`config.mk`:
```
export PLATFORM = asap7
export DESIGN_NAME = serial_adder_ctrl
export DESIGN_NICKNAME = d
export VERILOG_FILES = /design/src/rtl/serial_adder_ctrl.sv
export SDC_FILE = /design/constraint.sdc
export NUM_CORES = 1
export LEC_CHECK = 0
export BUFFER_PORTS_ARGS = -buffer_cell BUFx2_ASAP7_75t_R
export CORE_ASPECT_RATIO = 1.75
export CORE_UTILIZATION = 40
export CORNER = BC
export DETAILED_ROUTE_END_ITERATION = 12
export PLACE_DENSITY = 0.58
export SLEW_MARGIN = 10
export SYNTH_ARGS = -nofsm -noshare
export SYNTH_HDL_FRONTEND = slang
export SYNTH_HIERARCHICAL = 1
export SYNTH_MINIMUM_KEEP_SIZE = 0
export SYNTH_SLANG_ARGS = --single-unit
```
`constraint.sdc`:
```
# times in ps, capacitances in fF
create_clock -name clk -period 200 [get_ports clk]
set_input_delay 40 -clock clk [delete_from_list [all_inputs] [get_ports clk]]
set_output_delay 40 -clock clk [all_outputs]
set_load 1 [all_outputs]
```
`src/rtl/serial_adder_ctrl.sv`:
```
// serial_adder_ctrl / ha
//
// Bit-serial adder controller. One 1-bit full-adder cell is reused over
// WIDTH clock cycles to add two WIDTH-bit operands. The cell is two half
// adders plus an OR gate. Bits are processed LSB first, and a carry
// flip-flop links each cycle to the next. The design uses one cell
// instead of a WIDTH-bit adder, so each result takes longer to produce.
//
// Ports (serial_adder_ctrl):
//   clk        rising-edge clock
//   rst        synchronous reset, active-high
//   in_valid   a/b/cin operand set is valid
//   in_ready   block can accept operands (high only in IDLE)
//   a, b       WIDTH-bit operands
//   cin        carry-in
//   out_valid  result is valid (high only in DONE)
//   out_ready  consumer accepts the result
//   sum        registered (a+b+cin) mod 2^WIDTH
//   cout       registered carry-out
//   busy       high whenever the controller is not in IDLE
//
// Ports (ha): x, y inputs; s = x^y, c = x&y.

module ha (
    input  logic x,
    input  logic y,
    output logic s,
    output logic c
);
    assign s = x ^ y;
    assign c = x & y;
endmodule

module serial_adder_ctrl #(
    parameter int WIDTH = 8
) (
    input  logic             clk,
    input  logic             rst,
    input  logic             in_valid,
    output logic             in_ready,
    input  logic [WIDTH-1:0] a,
    input  logic [WIDTH-1:0] b,
    input  logic             cin,
    output logic             out_valid,
    input  logic             out_ready,
    output logic [WIDTH-1:0] sum,
    output logic             cout,
    output logic             busy
);
    localparam int CW = $clog2(WIDTH + 1);

    typedef enum logic [1:0] {
        IDLE = 2'd0,
        RUN  = 2'd1,
        DONE = 2'd2
    } state_t;

    state_t           state;
    logic [WIDTH-1:0] a_sh;
    logic [WIDTH-1:0] b_sh;
    logic [WIDTH-1:0] sum_sh;
    logic             carry;
    logic [CW-1:0]    cnt;

    // Full-adder cell: first half adder adds the operand bits, second adds
    // the running carry. At most one half adder can carry, so OR is enough.
    logic s0, c0, c1;
    logic cell_s, cell_c;

    ha u_ha0 (.x(a_sh[0]), .y(b_sh[0]), .s(s0),     .c(c0));
    ha u_ha1 (.x(s0),      .y(carry),   .s(cell_s), .c(c1));

    assign cell_c = c0 | c1;

    // New sum bit enters at the MSB so that after WIDTH shifts the LSB-first
    // bits line up. Written as shift/OR so WIDTH=1 needs no special slice.
    logic [WIDTH-1:0] sum_next;

    always_comb begin
        sum_next = (sum_sh >> 1) | (WIDTH'(cell_s) << (WIDTH - 1));
    end

    assign busy = (state != IDLE);

    // Controller FSM. It also registers the handshake outputs and the
    // result, so they change only on clock edges.
    always_ff @(posedge clk) begin
        if (rst) begin
            state     <= IDLE;
            in_ready  <= 1'b1;
            out_valid <= 1'b0;
            sum       <= '0;
            cout      <= 1'b0;
            carry     <= 1'b0;
            cnt       <= '0;
            a_sh      <= '0;
            b_sh      <= '0;
            sum_sh    <= '0;
        end else begin
            case (state)
                IDLE: begin
                    if (in_valid && in_ready) begin
                        a_sh     <= a;
                        b_sh     <= b;
                        carry    <= cin;
                        cnt      <= '0;
                        in_ready <= 1'b0;
                        state    <= RUN;
                    end
                end
                RUN: begin
                    carry  <= cell_c;
                    a_sh   <= a_sh >> 1;
                    b_sh   <= b_sh >> 1;
                    sum_sh <= sum_next;
                    cnt    <= cnt + CW'(1);
                    if (cnt == CW'(WIDTH - 1)) begin
                        sum       <= sum_next;
                        cout      <= cell_c;
                        out_valid <= 1'b1;
                        state     <= DONE;
                    end
                end
                DONE: begin
                    if (out_ready) begin
                        out_valid <= 1'b0;
                        in_ready  <= 1'b1;
                        state     <= IDLE;
                    end
                end
                default: begin
                    out_valid <= 1'b0;
                    in_ready  <= 1'b1;
                    state     <= IDLE;
                end
            endcase
        end
    end
endmodule
```
After elaboration in Yosys (flattened, before gate mapping)

Index checks and enable logic that the tools add are counted.

Register bits after elaboration: 42
Word-level logic and storage cells: 52
Input port bits: 21

Add/sub/neg operators: 1
Muxes and demuxes: 18
Reductions and logical operators: 9
Bitwise gates (word level): 8
Equality and inequality tests: 6

Operators with widths:

| cell                  | number |
|---|---|
| $pmux W8 S2           | 2 |
| $mux W8               | 2 |
| $reduce_and A3 Y1     | 3 |
| $or A7 B8 Y8          | 1 |
| $pmux W4 S2           | 1 |
| $mux W2               | 3 |
| $ne A2 B2 Y1 const B  | 3 |
| $pmux W1 S3           | 2 |
| $pmux W2 S3           | 1 |
| $mux W1               | 5 |
| $add A4 B1 Y4 const B | 1 |
| $eq A4 B3 Y1 const B  | 1 |
| $mux W4               | 1 |
| $reduce_and A2 Y1     | 2 |
| $reduce_bool A2 Y1    | 2 |
| $and A1 B1 Y1         | 2 |
| $eq A2 B1 Y1 const B  | 1 |
| $eq A2 B2 Y1 const B  | 1 |
| $logic_not A2 Y1      | 1 |
| $not A1 Y1            | 2 |
| $pmux W1 S2           | 1 |
| $xor A1 B1 Y1         | 2 |
| $logic_and A1 B1 Y1   | 1 |
| $or A1 B1 Y1          | 1 |

Longest topological paths before layout

Gate-level depths: netlist of run 1.

Depth after elaboration: 4
Mapped depth: 7
Mapped depth without buffers: 6

Cells and area by module

The synthesis of run 1 kept the hierarchy.

Modules (own cells, without submodules):

| module            | instances | area each (µm²) | cells an instance |
|---|---|---|---|
| serial_adder_ctrl | 1         | 28.081          | 230 |
| ha                | 2         | 0.262           | 2 |

Worst setup path before layout of run 1

No wires, ideal clock.

Path kind: reg-to-reg
Start point: reg cnt[0]
End point: reg sum[1]
Setup time: 15.2 ps
Setup slack: 20.6 ps
Buffers on the path: 2
Stages on the path, launching flop included: 7
Arrival: 164.2 ps
Cell sequence: DFFHQNx1 OR3x1 OR4x1 BUFx6f BUFx6f NAND2x1 OA211x2

Word-level cells in the longest chain between the ends: 2

Ends and longest elaborated chain:

| item                               | RTL line | text |
|---|---|---|
| start: declaration                 | 63       | `logic [CW-1:0] cnt;` |
| start signal: assignment           | 116      | `cnt <= cnt + CW'(1);` |
| $eq A4 B3 Y1                       | 117      | `if (cnt == CW'(WIDTH - 1)) begin` |
| $reduce_and A2 Y1 (no source line) | --       |  |
| end signal: assignment             | 118      | `sum <= sum_next;` |
| end: declaration                   | 46       | `output logic [WIDTH-1:0] sum,` |

Every way passes these cells.
A chain may end at the register's enable or synchronous reset.

Worst setup path in the final report of run 1

Start point: reg state[1]
End point: out busy

Word-level cells in the longest chain between the ends: 1

Ends and longest elaborated chain:

| item                     | RTL line | text |
|---|---|---|
| start: declaration       | 58       | `state_t state;` |
| start signal: assignment | 89       | `state <= IDLE;` |
| start signal: assignment | 108      | `state <= RUN;` |
| start signal: assignment | 121      | `state <= DONE;` |
| $reduce_bool A2 Y1       | 83       | `assign busy = (state != IDLE);` |
| end: declaration         | 48       | `output logic busy` |

Every way passes these cells.

==> flow_summary.ini, run 1 <==
[outcome]
outcome = completed

[final_layout]
final_cell_mix = 40 x INVx1, 40 x DFFHQNx1, 38 x AO21x1, 32 x OA211x2, 32 x BUFx2
layout.nets = 288
antenna_cells = 0
area_growth_pct = 18.3
final_util = 0.484
drive_gt1_frac = 0.381
postLayoutCellArea_um2 = 33.9
layout.cells.non_filler = 350

[setup_path]
crit_path_cell_trace = BUFx3 -> NAND2x1 -> BUFx2
crit_type = register to output port
r2r-end = sum[4]
crit_slowest_cell = DFFHQNx2
reg2reg_from = cnt[1]
worstPathMaxFanout = 13
arrival_ps = 145
end_kind = output port
cpLargestDelayFamily = flip-flops
cp.required_ps = 160
cp_num_buf_inv = 2
cp_slowest_stage_delay_ps = 47
ff2ff_setup_slack_ps = 27
r2r_cells = 5
crit_path_start_kind = register

[power]
p_int_uw = 538
comb_power_share = 0.209
ir_drop_mv = 5.37
p_sw_frac = 0.255
pwr-share-seq = 0.484
p_per_area_mw_per_mm2 = 21300
power_switching_uw = 184
leakage_uw = 0.0205
power_frac_clock = 0.308

[drt]
num_vias = 2058
ant_nets = 0
wl_m3_um = 261
dr.first_iter.drc_count = 63
wl_m2_um = 190
drc_errors = 0
m4_length_um = 37
firstDrtPassIters = 4
route.detailed.wl_per_inst_um = 1.45
wirelength_um = 508
viasPerCell = 5.88

[synth]
ys_types = 24
ys_async_sr_fraction = 0
synth_fp_nets = 255
yosysWarnings = 34
synthFlopType = DFFHQNx1
ys_seq_area_frac = 0.418
ys_seq_elements = 41
syn_area_um2 = 28.6
syn-instance-count = 234
syn_avg_cell_area_um2 = 0.122

[clock_network]
cts-root-buf = BUFx4
htreeDepth = 2
path_clk_slew_ps = 18
clk_path_buf_depth = 2
hold_buffers = 0
numCtsBuffers = 5
cts_tree = built
cts_sinks = 41
insertion_delay_ps = 42

[hold_path]
hold_path_depth = 2
holdCritStartpoint = a[7]
whs_endpoint = a_sh[7]
hold_path_class = input pin to register

[die]
dieArea_um2 = 111
die_w_um = 8.39
coreArea_um2 = 69.9
die_y_um = 13.2
io_pins = 33
initial_utilization = 0.409
rows = 41

[sta]
fin_hold_ws_ps = 10.3
tightest_slew_ps = 55.8
rsz0062_at_grt = false
finalSetupViolCount = 0
hold_viol_final = 0
drv_slew = 0
finClkSkew_ps = 2.03
setup_tns_ps = 0
timing.slew.headroom = 0.825
fin_crit_sh = 0.926
finalCriticalPeriod_ps = 185
timing.fmax_ghz = 5.40

[global_routing]
grt_pass1_vias = 2022
grt_max_degree = 30
globalRouteOverflowTotal = 0
gr-usage-all-layers = 0.0606
grt_first_pass_wirelength_um = 852

[placed_design]
gp_congestion = 0.497
io_buffers = 32
hpwl_um = 356
postPlaceCellArea_um2 = 32.7
dp.cells = 340

[flow_run]
maxCapViolCount = 0
repair_timing:
item,4_1_cts,5_1_grt
resized for setup,0,1
setup endpoints to repair,0,1
setup buffers,0,2
hold endpoints to repair,0,0
routing by layer:
metal,vias up,track usage,part of all wire
M4,21,0.0265,0.073
M7,-,0,0
M3,70,0.124,0.51
M1,856,-,-
M5,0,0.0284,0.039
M6,0,0,0
M2,1111,0.118,0.37
flip-flops by register name, indices dropped and copies added, names as in the netlist:
register and cells:
a_sh 8, b_sh 8, sum 8, sum_sh 7
cnt 4, state 2, carry 1, cout 1
in_ready 1, out_valid 1
worst max-delay path by stage:
| stage | start | depth (start not counted) | to | slack, ps |
|---|---|---|---|---|
| floorplan | cnt[0] | 6 | sum[1] | 21 |
| global placement | cnt[1] | 5 | sum[4] | 27 |
| detailed placement | cnt[1] | 5 | sum[3] | 25 |
| CTS | state[1] | 3 | busy | 3 |
| global route | state[1] | 3 | busy | 9 |
| finish | state[1] | 3 | busy | 15 |
cell type report:
cell class,count,area [um2]
fill,409,36.1
multi-input combinational,132,13.2
sequential,41,12.0
timing repair buffer,45,3.47
tap,82,2.39
inverter,42,1.88
clock buffer,8,0.977
worst register-to-register path: stages (launching register included):
cell      delay [ps]
DFFHQNx1          48
OR3x1             29
OR4x1             30
BUFx3             25
NAND2x1           14
OA211x2           20
logic make-up (layout without fill, tap and decap cells):
family	count (synthesis)	in the layout	share of synthesized area
DFF	41	41	0.418
buffers and inverters	61	95	0.122
and+or+nand+nor	45	45	0.141
xor gates and xnor gates	3	3	0.0178
AOI/OAI and AO/OA	84	84	0.301
synth_stat cells, types with 2 or more instances:
cell type,number,area [um2]
AND2x2,3,0.262
AND3x1,20,1.75
AO21x1,38,3.32
AO32x1,3,0.350
BUFx2,14,1.02
BUFx3,2,0.175
BUFx6f,2,0.292
DFFHQNx1,41,12.0
INVx1,40,1.75
NAND2x1,11,0.962
NOR2x1,3,0.262
OA211x2,32,3.73
OA21x2,9,0.919
OR3x1,4,0.350
OR4x1,2,0.204
XOR2x1,2,0.350
power by group through the flow:
stage                     logic (uW)  clock network, uW  registers, uW
after floorplan                  128                  0            361
after CTS                        152                225            349
final                            151                222            349
after detailed placement         151                  0            361
after global placement           151                  0            361
after global routing             159                233            350
through the flow:
stage	power, uW	setup WS [ps]
floorplan	489	20.6
global placement	511	26.7
detailed placement	512	24.9
CTS	726	3.39
global route	741	8.92
finish	722	14.8
Note: power is estimated with default switching activity, not from simulation.
==> run 2, diff against run 1 <==
--- a/config.mk
+++ b/config.mk
@@ -6,7 +6,7 @@
 export NUM_CORES = 1
 export LEC_CHECK = 0
 export BUFFER_PORTS_ARGS = -buffer_cell BUFx2_ASAP7_75t_R
-export CORE_ASPECT_RATIO = 1.75
+export CORE_ASPECT_RATIO = 0.5
 export CORE_UTILIZATION = 40
 export CORNER = BC
 export DETAILED_ROUTE_END_ITERATION = 12
==> run 2 against run 1 <==
Via count increased by 1.4%. Combinational power about the same. Final cell count decreased by 12%. Critical path depth unchanged. Flip-flop and latch count unchanged. Global-route usage increased by 0.096 points. Die area increased by 0.67%. Count of clock-buffer cells in the layout decreased by 1. Clock skew increased by 0.53 ps. Core utilization increased by 0.27 points. Critical path type unchanged. Largest power group unchanged.
==> flow_summary.ini, run 2 (same netlist as run 1, synthesis figures left out) <==
[outcome]
outcome = completed

[sta]
rsz0062_at_grt = false
finalSetupViolCount = 0
tightest_slew_ps = 51.2
setup_slack_ps = 6.98
timing.fmax_ghz = 5.18
drv_slew = 0
finClkSkew_ps = 2.56
fin_crit_sh = 0.965
setup_tns_ps = 0
hold_viol_final = 0
timing.slew.headroom = 0.840
finalCriticalPeriod_ps = 193
fin_hold_ws_ps = 11.4

[global_routing]
gr-usage-all-layers = 0.0615
grt_first_pass_wirelength_um = 899
globalRouteOverflowTotal = 0
grt_max_degree = 31
grt_pass1_vias = 2034

[final_layout]
final_cell_mix = 40 x INVx1, 40 x DFFHQNx1, 38 x AO21x1, 32 x OA211x2, 32 x BUFx2
postLayoutCellArea_um2 = 32.8
area_growth_pct = 14.6
layout.nets = 286
fillers = 389
top_regs = a_sh x8, b_sh x8, sum x8
antenna_cells = 0
drive_gt1_frac = 0.376
final_util = 0.487

[die]
coreArea_um2 = 67.4
dieArea_um2 = 111
initial_utilization = 0.425
io_pins = 33
rows = 21
die_y_um = 7.98
die_w_um = 14.0

[clock_network]
cts-root-buf = BUFx4
htreeDepth = 2
cts_sinks = 41
post-cts-setup-buffers = 0
path_clk_slew_ps = 19
insertion_delay_ps = 43
clk_path_buf_depth = 2
cts_tree = built
numCtsBuffers = 5

[setup_path]
worstPathMaxFanout = 25
reg2reg_from = cnt[1]
cp_slowest_stage_delay_ps = 53
r2r_cells = 5
r2r-end = sum[6]
crit_path_start_kind = register
crit_path_cell_trace = BUFx6f -> NAND2x1 -> BUFx2
ff2ff_setup_slack_ps = 22
cp-startpoint = state[1]
end_kind = output port
cp_num_buf_inv = 2
cpLargestDelayFamily = flip-flops
arrival_ps = 153
cp.required_ps = 160
crit_type = register to output port
crit_slowest_cell = DFFHQNx2

[power]
p_per_area_mw_per_mm2 = 23000
leakage_uw = 0.0206
ir_drop_mv = 8.09

[drt]
wl_m2_um = 234
dr.first_iter.drc_count = 47
viasPerCell = 6.77
wirelength_um = 537
num_vias = 2086
wl_m3_um = 237
ant_nets = 0
route.detailed.wl_per_inst_um = 1.74
m4_length_um = 41
drc_errors = 0
firstDrtPassIters = 3

[placed_design]
io_buffers = 32
post-place-ws_ps = 23.0
gp_congestion = 0.506
postPlaceCellArea_um2 = 31.6
hpwl_um = 358

[hold_path]
hold_path_class = input pin to register
hold_path_depth = 2
holdCritStartpoint = a[7]
whs_endpoint = a_sh[7]

[flow_run]
maxCapViolCount = 0
## run 2: stage by stage
step | power (uW) | instances
2_1_floorplan | 489 | 234
3_3_place_gp | 512 | 300
3_5_place_dp | 513 | 300
4_1_cts | 758 | 308
5_1_grt | 773 | 308
6_report | 753 | 308
## run 2: layer usage
metal	global-route usage	vias up	part of all wire
M3	0.106	99	0.44
M2	0.147	1109	0.44
M1	-	853	-
M4	0.0257	25	0.076
M6	0	0	0
M5	0.0251	0	0.043
M7	0	-	0
## run 2: area by class of cell
class                           count  area [um2]  share of cell area
Multi-Input combinational cell    132        13.2               0.402
Sequential cell                    41        12.0               0.365
Timing Repair Buffer               43        3.41               0.104
Inverter                           42        1.88              0.0574
Tap cell                           42        1.22              0.0373
Clock buffer                        7        1.06              0.0325
Clock inverter                      1      0.0729             0.00222
## run 2: worst max-delay path by stage
stage          endpoint  slack [ps]  cells after the start
6_report           busy           7                      3
5_1_grt            busy           1                      3
4_1_cts            busy         0.9                      3
3_5_place_dp     sum[4]          23                      5
3_3_place_gp    a_sh[2]          26                      5
2_1_floorplan    sum[1]          21                      6
## run 2: what timing repair did
item,in CTS,in global routing
hold buffers,0,0
gates resized for setup,2,1
endpoints found under the setup margin,1,1
## run 2: report_power, final
group	switching, uW	total, uW	internal [uW]
clock	111	252	141
sequential	8.48	349	340
combinational	71.9	152	80.5
total	191	753	562
==> run 3, diff against run 2 <==
--- a/config.mk
+++ b/config.mk
@@ -6,11 +6,13 @@
 export NUM_CORES = 1
 export LEC_CHECK = 0
 export BUFFER_PORTS_ARGS = -buffer_cell BUFx2_ASAP7_75t_R
+export CELL_PAD_IN_SITES_DETAIL_PLACEMENT = 1
+export CELL_PAD_IN_SITES_GLOBAL_PLACEMENT = 1
 export CORE_ASPECT_RATIO = 0.5
 export CORE_UTILIZATION = 40
 export CORNER = BC
 export DETAILED_ROUTE_END_ITERATION = 12
-export PLACE_DENSITY = 0.58
+export PLACE_DENSITY = 0.71
 export SLEW_MARGIN = 10
 export SYNTH_ARGS = -nofsm -noshare
 export SYNTH_HDL_FRONTEND = slang
==> run 3 against run 2 <==
Global-route usage down 0.14 points. Design area down 1.3%. Setup slack better by 12 ps. Register-to-register slack worse by 2 ps. Clock power down 26%. Critical path type unchanged. Critical endpoint unchanged. Critical path depth down 1. Non-clock buffer count unchanged. Clock skew up 0.22 ps. Total power down 8.7%. Via count down 1.6%. Final cell count unchanged.
==> flow_summary.ini, run 3 (same netlist as run 1, synthesis figures left out) <==
[clock_network]
cts_sinks = 41
hold_buffers = 0
numCtsBuffers = 5
path_clk_slew_ps = 20
cts_tree = built
cts_resized = 0
htreeDepth = 2
insertion_delay_ps = 43
clk_path_buf_depth = 2
post-cts-setup-buffers = 0
cts-root-buf = BUFx4

[flow_run]
maxCapViolCount = 0

[sta]
finClkSkew_ps = 2.78
timing.fmax_ghz = 5.51
drv_slew = 0
finalCriticalPeriod_ps = 181
setup_slack_ps = 18.5
fin_crit_sh = 0.907
hold_viol_final = 0
timing.slew.headroom = 0.802
finalSetupViolCount = 0
tightest_slew_ps = 63.4
setup_tns_ps = 0
rsz0062_at_grt = false

[drt]
wirelength_um = 527
num_vias = 2053
drc_errors = 0
firstDrtPassIters = 4
route.detailed.wl_per_inst_um = 1.71
viasPerCell = 6.67
dr.first_iter.drc_count = 56
ant_nets = 0

[die]
dieArea_um2 = 111
io_pins = 33
die_w_um = 14.0
coreArea_um2 = 67.4
rows = 21
die_y_um = 7.98
initial_utilization = 0.425

[power]
p_int_uw = 491
leakage_uw = 0.0200
p_sw_frac = 0.286
power_frac_clock = 0.272
comb_power_share = 0.221
ir_drop_mv = 6.49
p_per_area_mw_per_mm2 = 21300
power_switching_uw = 197
pwr-share-seq = 0.507

[setup_path]
crit_slowest_cell = DFFHQNx1
r2r_cells = 3
cpLargestDelayFamily = flip-flops
path_depth = 2
cp_num_buf_inv = 1
cp.required_ps = 160
crit_path_cell_trace = NAND2x1 -> BUFx2
crit_end = busy
cp_slowest_stage_delay_ps = 59
arrival_ps = 141
end_kind = output port
crit_path_start_kind = register
reg2reg_from = state[1]
worstPathMaxFanout = 8
cp-startpoint = state[1]
ff2ff_setup_slack_ps = 20
crit_type = register to output port
r2r-end = a_sh[0]

[final_layout]
layout.nets = 286
top_regs = a_sh x8, b_sh x8, sum x8
final_cell_mix = 41 x DFFHQNx1, 40 x INVx1, 38 x AO21x1, 32 x OA211x2, 32 x BUFx2
drive_gt1_frac = 0.372
layout.cells.non_filler = 308
antenna_cells = 0
final_common_cell = DFFHQNx1
final_util = 0.480
area_growth_pct = 13.1

[placed_design]
post-place-ws_ps = 18.9
gp_congestion = 0.521
hpwl_um = 366
dp.cells = 300
io_buffers = 32

[hold_path]
hold_path_class = input pin to register

[global_routing]
gr-usage-all-layers = 0.0601
grt_first_pass_wirelength_um = 882
grt_pass1_vias = 2036
globalRouteOverflowTotal = 0
grt_max_degree = 33

[outcome]
outcome = completed
[run 3: stage by stage]
step | power (uW) | cell area (um2) | hold WS [ps]
after detailed placement | 513 | 31.6 | 47.0
after CTS | 692 | 32.4 | 10.5
after floorplan | 489 | 28.6 | 45.0
after global placement | 511 | 31.6 | 46.5
final | 688 | 32.4 | 11.1
after global routing | 707 | 32.4 | 9.86
[run 3: per-layer routing]
| metal | vias up | wire length [um] | share of wire | GRT usage |
|---|---|---|---|---|
| M1 | 852 | - | - | - |
| M3 | 86 | 236 | 0.45 | 0.113 |
| M4 | 26 | 42 | 0.080 | 0.0275 |
| M2 | 1089 | 224 | 0.43 | 0.133 |
| M7 | - | 0 | 0 | 0 |
| M6 | 0 | 0 | 0 | 0 |
| M5 | 0 | 23 | 0.044 | 0.0221 |
[run 3: worst reg2reg max path, stage by stage (launching register included)]
cell and delay (ps):
DFFHQNx1 59, BUFx3 42, NAND2x2 39, OA211x2 32
[run 3: worst min path at each step]
stage / start / endpoint / slack [ps] / cells after the start
after floorplan: carry / carry / 45 / 2
after global placement: sum[7] / sum[7] / 47 / 2
after detailed placement: sum[7] / sum[7] / 47 / 2
after CTS: b[7] / b_sh[7] / 10 / 2
after global routing: a[7] / a_sh[7] / 10 / 2
final: a[7] / a_sh[7] / 11 / 2
[run 3: layout make-up]
cell class              instances  area (um2)
repair buffers                 43        3.35
flip-flops and latches         41        12.0
inverters                      42        1.88
multi-input cells             132        13.2
clock buffers                   5       0.510
fillers                       474        35.0
well taps                      42        1.22
clock inverters                 3       0.262
[run 3: power by group through the flow]
| stage | clock, uW | combinational, uW | sequential, uW |
|---|---|---|---|
| detailed placement | 0 | 152 | 361 |
| global route | 197 | 160 | 349 |
| finish | 187 | 152 | 349 |
| floorplan | 0 | 128 | 361 |
| CTS | 190 | 153 | 349 |
| global placement | 0 | 151 | 361 |
